### src/rtl/uart_pkg.sv
// Shared constants, FSM encoding and sizing helper
// for the oversampling UART receiver and transmitter.
package uart_pkg;

  localparam int PARITY_NONE = 0;
  localparam int PARITY_ODD  = 1;
  localparam int PARITY_EVEN = 2;

  typedef enum logic [2:0] {
    ST_IDLE,
    ST_START,
    ST_DATA,
    ST_PARITY,
    ST_STOP,
    ST_BREAK_WAIT
  } state_e;

  // Bits needed to hold 0..v-1, never less than one.
  function automatic int CLOG2(input int v);
    int r;
    r = 1;
    while ((1 << r) < v) r++;
    return r;
  endfunction

endpackage

### src/rtl/uart_baud_tick.sv
// Divider producing a one-clk tick every DIV clks,
// with a synchronous restart back to count 0.
module uart_baud_tick
  import uart_pkg::*;
#(
  parameter int DIV = 1
) (
  input  logic clk,
  input  logic rst,
  input  logic restart,
  output logic tick
);

  localparam int CW = CLOG2(DIV);

  logic [CW-1:0] cnt_q;
  logic [CW-1:0] cnt_d;

  always_comb begin
    tick  = (cnt_q == CW'(DIV - 1));
    cnt_d = cnt_q + 1'b1;
    if (tick || restart) cnt_d = '0;
  end

  always_ff @(posedge clk or posedge rst) begin
    if (rst) cnt_q <= '0;
    else     cnt_q <= cnt_d;
  end

endmodule

### src/rtl/uart_rx_os.sv
// Oversampling UART receiver: majority-vote sampling, parity,
// framing and overrun detection, valid/ready word output.
module uart_rx_os
  import uart_pkg::*;
#(
  parameter int CLOCK_FREQ = 16000000,
  parameter int BAUD       = 9600,
  parameter int WIDTH      = 8,
  parameter int PARITY     = 0,
  parameter int STOP_BITS  = 1,
  parameter int OVERSAMPLE = 16
) (
  input  logic             clk,
  input  logic             rst,
  input  logic             rx_in,
  output logic [WIDTH-1:0] data_out,
  output logic             valid,
  input  logic             ready,
  output logic             parity_err,
  output logic             frame_err,
  output logic             overrun,
  output logic             busy
);

  localparam int DIV_RAW = CLOCK_FREQ / (BAUD * OVERSAMPLE);
  localparam int DIV     = (DIV_RAW < 1) ? 1 : DIV_RAW;
  localparam int SW      = CLOG2(OVERSAMPLE);
  localparam int BW      = CLOG2(WIDTH + 3);
  localparam int MID     = OVERSAMPLE / 2;

  logic             sync_q, rx_s_q;
  state_e           state_q, state_d;
  logic [SW-1:0]    s_q, s_d;
  logic [BW-1:0]    bit_q, bit_d;
  logic [1:0]       samp_q, samp_d;
  logic [WIDTH-1:0] shift_q, shift_d;
  logic             perr_q, perr_d;
  logic             ferr_q, ferr_d;
  logic             busy_q, busy_d;
  logic [WIDTH-1:0] data_q, data_d;
  logic             valid_q, valid_d;
  logic             pe_q, pe_d;
  logic             fe_q, fe_d;
  logic             ovr_q, ovr_d;

  logic tick, restart, commit;
  logic maj, decide, bit_end, par_exp;

  uart_baud_tick #(.DIV(DIV)) u_tick (
    .clk     (clk),
    .rst     (rst),
    .restart (restart),
    .tick    (tick)
  );

  always_comb begin
    state_d = state_q;
    s_d     = s_q;
    bit_d   = bit_q;
    samp_d  = samp_q;
    shift_d = shift_q;
    perr_d  = perr_q;
    ferr_d  = ferr_q;
    busy_d  = busy_q;
    restart = 1'b0;
    commit  = 1'b0;
    maj     = (samp_q[0] & samp_q[1]) | (samp_q[0] & rx_s_q) |
              (samp_q[1] & rx_s_q);
    decide  = tick && (s_q == SW'(MID + 1));
    bit_end = tick && (s_q == SW'(OVERSAMPLE - 1));
    par_exp = (PARITY == PARITY_ODD) ? ~^shift_q : ^shift_q;

    if (tick && !(state_q inside {ST_IDLE, ST_BREAK_WAIT})) begin
      s_d = bit_end ? '0 : s_q + 1'b1;
      if (s_q == SW'(MID - 1)) samp_d[0] = rx_s_q;
      if (s_q == SW'(MID))     samp_d[1] = rx_s_q;
    end

    unique case (state_q)
      ST_IDLE: begin
        if (!rx_s_q) begin
          state_d = ST_START;
          s_d     = '0;
          bit_d   = '0;
          perr_d  = 1'b0;
          ferr_d  = 1'b0;
          busy_d  = 1'b1;
          restart = 1'b1;
        end
      end
      ST_START: begin
        if (decide && maj) begin
          state_d = ST_IDLE;
          busy_d  = 1'b0;
        end else if (bit_end) begin
          state_d = ST_DATA;
        end
      end
      ST_DATA: begin
        if (decide) shift_d = {maj, shift_q[WIDTH-1:1]};
        if (bit_end) begin
          if (bit_q == BW'(WIDTH - 1)) begin
            bit_d   = '0;
            state_d = (PARITY == PARITY_NONE) ? ST_STOP : ST_PARITY;
          end else begin
            bit_d = bit_q + 1'b1;
          end
        end
      end
      ST_PARITY: begin
        if (decide) perr_d = (maj != par_exp);
        if (bit_end) state_d = ST_STOP;
      end
      ST_STOP: begin
        // Commit at the last stop decision so a back-to-back start is seen.
        if (decide) begin
          if (!maj) ferr_d = 1'b1;
          if (bit_q == BW'(STOP_BITS - 1)) begin
            commit  = 1'b1;
            s_d     = '0;
            state_d = rx_s_q ? ST_IDLE : ST_BREAK_WAIT;
            busy_d  = !rx_s_q;
          end
        end else if (bit_end) begin
          bit_d = bit_q + 1'b1;
        end
      end
      ST_BREAK_WAIT: begin
        if (rx_s_q) begin
          state_d = ST_IDLE;
          busy_d  = 1'b0;
        end
      end
      default: state_d = ST_IDLE;
    endcase
  end

  always_comb begin
    data_d  = data_q;
    valid_d = valid_q;
    pe_d    = pe_q;
    fe_d    = fe_q;
    ovr_d   = ovr_q;
    if (valid_q && ready) begin
      valid_d = 1'b0;
      ovr_d   = 1'b0;
    end
    if (commit) begin
      if (!valid_q || ready) begin
        data_d  = shift_q;
        pe_d    = perr_q;
        fe_d    = ferr_d;
        valid_d = 1'b1;
      end else begin
        ovr_d = 1'b1;
      end
    end
  end

  always_ff @(posedge clk or posedge rst) begin
    if (rst) begin
      sync_q  <= 1'b1;
      rx_s_q  <= 1'b1;
      state_q <= ST_IDLE;
      s_q     <= '0;
      bit_q   <= '0;
      samp_q  <= '0;
      shift_q <= '0;
      perr_q  <= 1'b0;
      ferr_q  <= 1'b0;
      busy_q  <= 1'b0;
      data_q  <= '0;
      valid_q <= 1'b0;
      pe_q    <= 1'b0;
      fe_q    <= 1'b0;
      ovr_q   <= 1'b0;
    end else begin
      sync_q  <= rx_in;
      rx_s_q  <= sync_q;
      state_q <= state_d;
      s_q     <= s_d;
      bit_q   <= bit_d;
      samp_q  <= samp_d;
      shift_q <= shift_d;
      perr_q  <= perr_d;
      ferr_q  <= ferr_d;
      busy_q  <= busy_d;
      data_q  <= data_d;
      valid_q <= valid_d;
      pe_q    <= pe_d;
      fe_q    <= fe_d;
      ovr_q   <= ovr_d;
    end
  end

  assign data_out   = data_q;
  assign valid      = valid_q;
  assign parity_err = pe_q;
  assign frame_err  = fe_q;
  assign overrun    = ovr_q;
  assign busy       = busy_q;

endmodule

### config.mk
export PLATFORM = asap7
export DESIGN_NAME = uart_rx_os
export DESIGN_NICKNAME = d
export VERILOG_FILES = /design/src/rtl/uart_pkg.sv /design/src/rtl/uart_baud_tick.sv /design/src/rtl/uart_rx_os.sv
export SDC_FILE = /design/constraint.sdc
export NUM_CORES = 1
export LEC_CHECK = 0
export CAP_MARGIN = 20
export CORE_ASPECT_RATIO = 1.75
export CORE_MARGIN = 2
export CORE_UTILIZATION = 68
export CORNER = BC
export DETAILED_ROUTE_END_ITERATION = 8
export DONT_BUFFER_PORTS = 1
export GPL_ROUTABILITY_DRIVEN = 0
export PLACE_DENSITY = 0.95
export SLEW_MARGIN = 20
export SYNTH_ARGS = -nofsm -noshare
export SYNTH_HDL_FRONTEND = slang
export SYNTH_HIERARCHICAL = 1
export SYNTH_MINIMUM_KEEP_SIZE = 0
export SYNTH_SLANG_ARGS = --single-unit
### constraint.sdc
# times in ps, capacitances in fF
create_clock -name clk -period 480 [get_ports clk]
set_clock_uncertainty 20 [all_clocks]
set_input_delay 96 -clock clk [delete_from_list [all_inputs] [get_ports clk]]
set_output_delay 96 -clock clk [all_outputs]
set_load 1 [all_outputs]
======== Word-level counts from Yosys, hierarchy flattened ========
Cells that the tools add are included.
W data, S select, Z words.
word-level totals
  memories ................................ 0
  bits in registers ....................... 45
  logic and storage cells ................. 122
  RAM bits ................................ 0
  output and inout bits ................... 13
  bits of input ports ..................... 4
  bits in read-only memories .............. 0
  latch bits .............................. 0
operators by class
  magnitude comparators ................... 0
  shifts and indexed selects .............. 0
  equality and inequality tests ........... 24
  mux-type cells .......................... 48
  bitwise gates (word level) .............. 5
  reductions and logical operators ........ 25
  $add $sub $neg .......................... 3
  div/mod/pow operators ................... 0
  multipliers ............................. 0
operators with widths
  kind                   count
  $mux W4                10
  $mux W3                10
  $ne A2 B2 Y1 const B   11
  $mux W1                21
  $pmux W3 S6            1
  $eq A4 B4 Y1 const B   3
  $pmux W4 S3            1
  $add A4 B1 Y4 const B  2
  $eq A4 B3 Y1 const B   2
  $pmux W4 S2            1
  $reduce_and A2 Y1      4
  $reduce_and A8 Y1      1
  $reduce_xor A8 Y1      1
  $add A7 B1 Y7 const B  1
  $eq A7 B7 Y1 const B   1
  $mux W7                1
  $eq A3 B2 Y1 const B   2
  $eq A3 B3 Y1 const B   2
  $reduce_and A6 Y1      1
  $logic_and A1 B1 Y1    5
  $reduce_and A5 Y1      1
  $logic_not A4 Y1       1
  $pmux W1 S2            2
  $pmux W1 S4            1
  12 further kinds       19

======== Depth between registers and ports, before layout ========
  depth in word-level cells ............... 8
  depth in mapped cells ................... 10

======== Hierarchy ========
The synthesis kept the hierarchy.
modules (own cells, without submodules)
  module          instances  cells an instance  area each (µm²)
  uart_rx_os      1          213                31.026
  uart_baud_tick  1          42                 6.342

======== Least setup slack after synthesis ========
OpenSTA, ideal clock, no wires.
  path type ............................... reg2reg
  start ................................... register u_tick.cnt_q[0]
  end ..................................... register data_q[2] (netlist: data_out[2])
  required time ........................... 445.4 ps
  period minus slack after synthesis ...... 274.9 ps
  setup slack ............................. 205.1 ps
  path buffers ............................ 3
  arrival time ............................ 240.2 ps
  cell stages (with the launch flop) ...... 10
  cells stage by stage .................... DFFASRHQNx1 NOR3x2 AND5x1 AND4x1 BUFx6f AND3x4 OA21x2 BUFx12f BUFx12f OA21x2
on the way
  word-level cells in the longest chain between the ends .. 5
ends and longest elaborated chain
  item                         RTL line              text
  start: declaration           uart_baud_tick.sv:16  logic [CW-1:0] cnt_q;
  start signal: assignment     uart_baud_tick.sv:27  else cnt_q <= cnt_d;
  $eq A7 B7 Y1                 uart_baud_tick.sv:20  tick = (cnt_q == CW'(DIV - 1));
  net tick                     uart_rx_os.sv:46      logic tick, restart, commit;
  $logic_and A1 B1 Y1          uart_rx_os.sv:69      decide = tick && (s_q == SW'(MID + 1));
  $mux W1                      uart_rx_os.sv:116     if (decide) begin
  $mux W1                      uart_rx_os.sv:79      unique case (state_q)
  $reduce_and A2 Y1 (no line)  -
  end signal: assignment       uart_rx_os.sv:188     data_q <= data_d;
  end: declaration             uart_rx_os.sv:40      logic [WIDTH-1:0] data_q, data_d;
The timed path passes the listed nets, and every way through them passes these cells.
A chain may end at the register's enable or synchronous reset.

======== Worst setup path in the final report ========
  start ................................... register u_tick.cnt_q[0]
  end ..................................... register fe_q (netlist: frame_err)
on the way
  word-level cells in the longest chain between the ends .. 5
  elaborated cells on any way between the ends .. 7
ends and longest elaborated chain
  item                         RTL line              text
  $eq A7 B7 Y1 (*)             uart_baud_tick.sv:20
  net tick                     uart_rx_os.sv:46
  $logic_and A1 B1 Y1 (*)      uart_rx_os.sv:69
  $mux W1                      uart_rx_os.sv:116
  $mux W1                      uart_rx_os.sv:79
  $reduce_and A2 Y1 (no line)  -
  end signal: assignment       uart_rx_os.sv:175     fe_q <= 1'b0;
  end signal: assignment       uart_rx_os.sv:191     fe_q <= fe_d;
  end: declaration             uart_rx_os.sv:43      logic fe_q, fe_d;
Mark *: on every way through the listed nets, which the timed path passes. The rest lies on a longest branch.

==> run summary <==
The H-tree was split into 2 levels. The number of endpoints with negative hold slack in the final report was 0; the detailed-routed wire length on M3 was 360 um. The total half-perimeter wirelength after legalization and detailed placement was 463.1 um; the number of placement rows was 35. Adding up every negative setup slack in the final design gives 0 ps.

The tools report the total routed wirelength as 585 um. For the setup slack on the worst flop-to-flop path, the log shows 175 ps. The most used flip-flop cell after synthesis is DFFASRHQNx1. The number of inserted filler cells in the final layout is 234. The setup fix buffers added after clock tree synthesis is 0, and the count of input and output buffers is 0. For the worst setup path, the data arrival time is 313 ps. The post-route antenna net violation count came out at 0. The tools report the launching element type of the critical path as a register.

The largest stage delay on the critical path is 63 ps, and the antenna diode instance count is 0. For the buffer levels on the longest clock path, the log shows 2. The critical path is of the reg2reg type.

The slew at the pin with the worst max-slew slack works out to 82.32 ps. The leakage power of the design is 20.69 nW, and the pin count of the biggest net entering global routing is 39. The effective utilization at floorplan is 71.79%.

Counting flops and latches in the post-synthesis netlist gives 45. The setup-violating endpoint count in the final report came out at 0. The first routing iteration left 16 violations. The global-route total usage across every layer is 5.499%, and the detailed-route via count is 2,207. Dividing the detail-routed wire length by the instance count gives 1.603 um.

After detailed routing, the number of remaining DRC violations is 0. The critical path's slowest cell was DFFASRHQNx1. From synthesis to final layout, the design area changed by 9.363%. At the end of the flow, the number of nets in the layout was 298. Yosys printed 33 warnings.

The floorplan step set the die width to 9.603 um. The tools report the synthesized netlist cell count as 255. The area share of the leading cell type in the synthesized netlist was 45.65%; the areal power density over the cells was 3931 nW/um^2. For this run, asynchronously set or reset flops after synthesis account for 100.0%. Once placement completed, the tool counted placed cells totaling 355. The number of top-level pins was 17; the layout cell share with drive strength beyond 1 was 24.75%.

The source-to-sink clock delay at the later pin of the worst-skew pair is 40 ps. The tools report the synthesized cell area as 37.37 um^2. The worst-case IR drop observed on VDD is 3453 uV. The synthesized netlist devotes 0.3512% of its cell area to adder and majority cells. Of the total synthesized cell area, the portion taken by XOR and XNOR cells is 4.760%. The number of different library cells used by synthesis comes to 35.

The share of synthesized cell area in and, or, nand and nor gates was 22.86%. Setup repair after global routing left no endpoint under its margin. The commonest cells after synthesis are 45 x DFFASRHQNx1, 37 x INVx1, 21 x OA21x2, 18 x AND2x2. In the routed layout, each cell is associated on average with a via count of 6.047. The number of pins with negative max-slew slack in the final report was 0. The cell family contributing the most delay on the critical path is simple AND/OR/NAND/NOR gates. For this run, the number of standard cells in the final layout without fillers is 365.

The pre-antenna-repair detailed-routing pass consisted of 4 iterations. For this run, the top clock speed supported by timing is 3.274 GHz. Complex-gate fraction of the synthesized area: 17.60%. Clock tree synthesis found a total of 45 sinks.

Max-cap violations in this run came to 0. The floorplan step defined a die boundary enclosing 132.6 um^2. The maximum fanout along the worst path is 19, and the sequential share of the synthesized area is 45.65%. The number of buffer and inverter stages on the critical path was 0. STA puts the critical path data required time at 487 ps. TritonCTS built the clock tree. Once the clock tree was built, the resizer swapped 0 gates to a different size. A synthesized cell averages 0.1465 um^2. For the finished layout, the period the worst path requires is 305.4 ps. The final critical-path share of the clock period came out at 63.63%. Leading area contributor after synthesis: DFFASRHQNx1. TritonCTS created 5 clock buffers. The worst hold path belongs to the class reg2reg.

After clock tree synthesis, the clock-pin slew on the worst setup and hold paths is 28 ps. Sorting the synthesized cells by area gives the leading types as DFFASRHQNx1 46%, OA21x2 5.7%, INVx1 4.3%. The critical path endpoint category was a register. The die extent in y was 13.81 um. The signal on the critical path passes through NOR3x2, AND5x1, AND4x1, AND3x4, OA21x2, AND2x2, AO21x1. In the final routing, the length of wire on M2 measures 171 um. The logs give 74.27% for the worst relative slew slack and 52.05 um^2 for the core region area.

The sum of M4 wire segment lengths after detailed routing is 41 um. Main combinational cell family by area after synthesis: simple AND/OR/NAND/NOR gates. For the via count of the first global-routing pass, the log shows 2,130.

The run finished with clean final reports. The leading cell type by number of instances after synthesis is DFFASRHQNx1. For this design, the CTS-stage hold fixing added 0 buffers. Summed over all layers, the global routing overflow is 0. The first global-routing pass estimated 963 um of wire. CTS placed an instance of BUFx2 at the clock tree root.
[final timing paths]
| kind | to | cells past startpoint | start |
|---|---|---|---|
| min in group asynchronous | s_q[0]$_DFF_PP0_ | 1 | rst |
| hold reg to reg | rx_s_q$_DFF_PP1_ | 1 | sync_q$_DFF_PP1_ |
| hold / removal | rx_s_q$_DFF_PP1_ | 1 | sync_q$_DFF_PP1_ |
| setup / recovery | frame_err$_DFFE_PP0P_ | 7 | u_tick/cnt_q[0]$_DFF_PP0_ |
| max in group asynchronous | busy$_DFFE_PP0P_ | 3 | rst |
| setup reg to reg | frame_err$_DFFE_PP0P_ | 7 | u_tick/cnt_q[0]$_DFF_PP0_ |
[flip-flops by register name, indices dropped and copies added (netlist names)]
signal        flops
rx_s_q            1
shift_q           8
samp_q            2
perr_q            1
ferr_q            1
data_out          8
sync_q            1
valid             1
parity_err        1
state_q           3
bit_q             4
busy              1
overrun           1
s_q               4
frame_err         1
u_tick/cnt_q      7
[power breakdown]
| group | switching (mW) | leakage [nW] | internal (mW) | total [mW] |
|---|---|---|---|---|
| registers | 0.000537 | 4.63 | 0.0813 | 0.0818 |
| logic | 0.00663 | 15.6 | 0.00166 | 0.00831 |
| clock network | 0.0432 | 0.462 | 0.0273 | 0.0705 |
| total | 0.0503 | 20.7 | 0.110 | 0.161 |
[layer usage]
layer | up-vias | part of all wire, % | global-route usage (%)
M7 | - | 0 | 0
M4 | 14 | 7.0 | 1.561
M6 | 0 | 0 | 0
M2 | 1244 | 29 | 9.863
M5 | 0 | 1.9 | 1.340
M3 | 79 | 62 | 13.40
M1 | 870 | - | -
[logic make-up after synthesis]
family / Yosys count
other: 2
DFF: 45
AOI/OAI and AO/OA: 57
adders and majority gates: 1
and+or+nand+nor: 89
buffers and inverters: 50
xor gates and xnor gates: 11
[cells in the final DEF, fill, tap and decap left out, types with 2 or more instances in the layout]
| master | netlist | layout |
|---|---|---|
| AND4x2 | 2 | 2 |
| BUFx2 | 4 | 6 |
| INVx1 | 37 | 37 |
| NOR2x1 | 12 | 12 |
| OR4x1 | 7 | 7 |
| AO31x2 | 2 | 2 |
| XNOR2x2 | 9 | 9 |
| OAI21x1 | 6 | 6 |
| AO21x1 | 9 | 9 |
| OR2x2 | 3 | 3 |
| AND2x2 | 18 | 18 |
| AOI211x1 | 4 | 4 |
| AND3x1 | 14 | 14 |
| OA211x2 | 2 | 2 |
| OA21x2 | 21 | 21 |
| NAND2x1 | 14 | 14 |
| BUFx12 | 0 | 2 |
| AND5x1 | 2 | 2 |
| AOI21x1 | 12 | 12 |
| DFFASRHQNx1 | 45 | 45 |
| OR3x1 | 8 | 8 |
| TIEHIx1 | 2 | 45 |
| AND4x1 | 4 | 4 |
[layout make-up]
cell class | instances | area (um^2) | area share [%]
clock buffers | 7 | 0.6124 | 1.498
clock inverters | 1 | 0.07290 | 0.1784
inverters | 37 | 1.618 | 3.960
multi-input cells | 158 | 17.03 | 41.67
flip-flops and latches | 45 | 17.06 | 41.74
well taps | 70 | 2.041 | 4.995
tie cells | 45 | 1.968 | 4.816
repair buffers | 2 | 0.4666 | 1.142
[through the flow]
stage	worst slack (ps)	instance area (um^2)	hold slack, ps	utilization (%)	power, mW
detailed placement	181.8	39.72	11.53	76.30	0.09110
finish	174.6	40.87	11.86	78.52	0.1607
CTS	176.4	40.40	11.93	77.62	0.1596
global placement	185.9	39.72	11.29	76.30	0.09105
global route	167.7	40.87	12.54	78.52	0.1656
floorplan	205.1	39.25	10.83	-	0.09069
No activity file was read; power rests on OpenSTA's default activity.
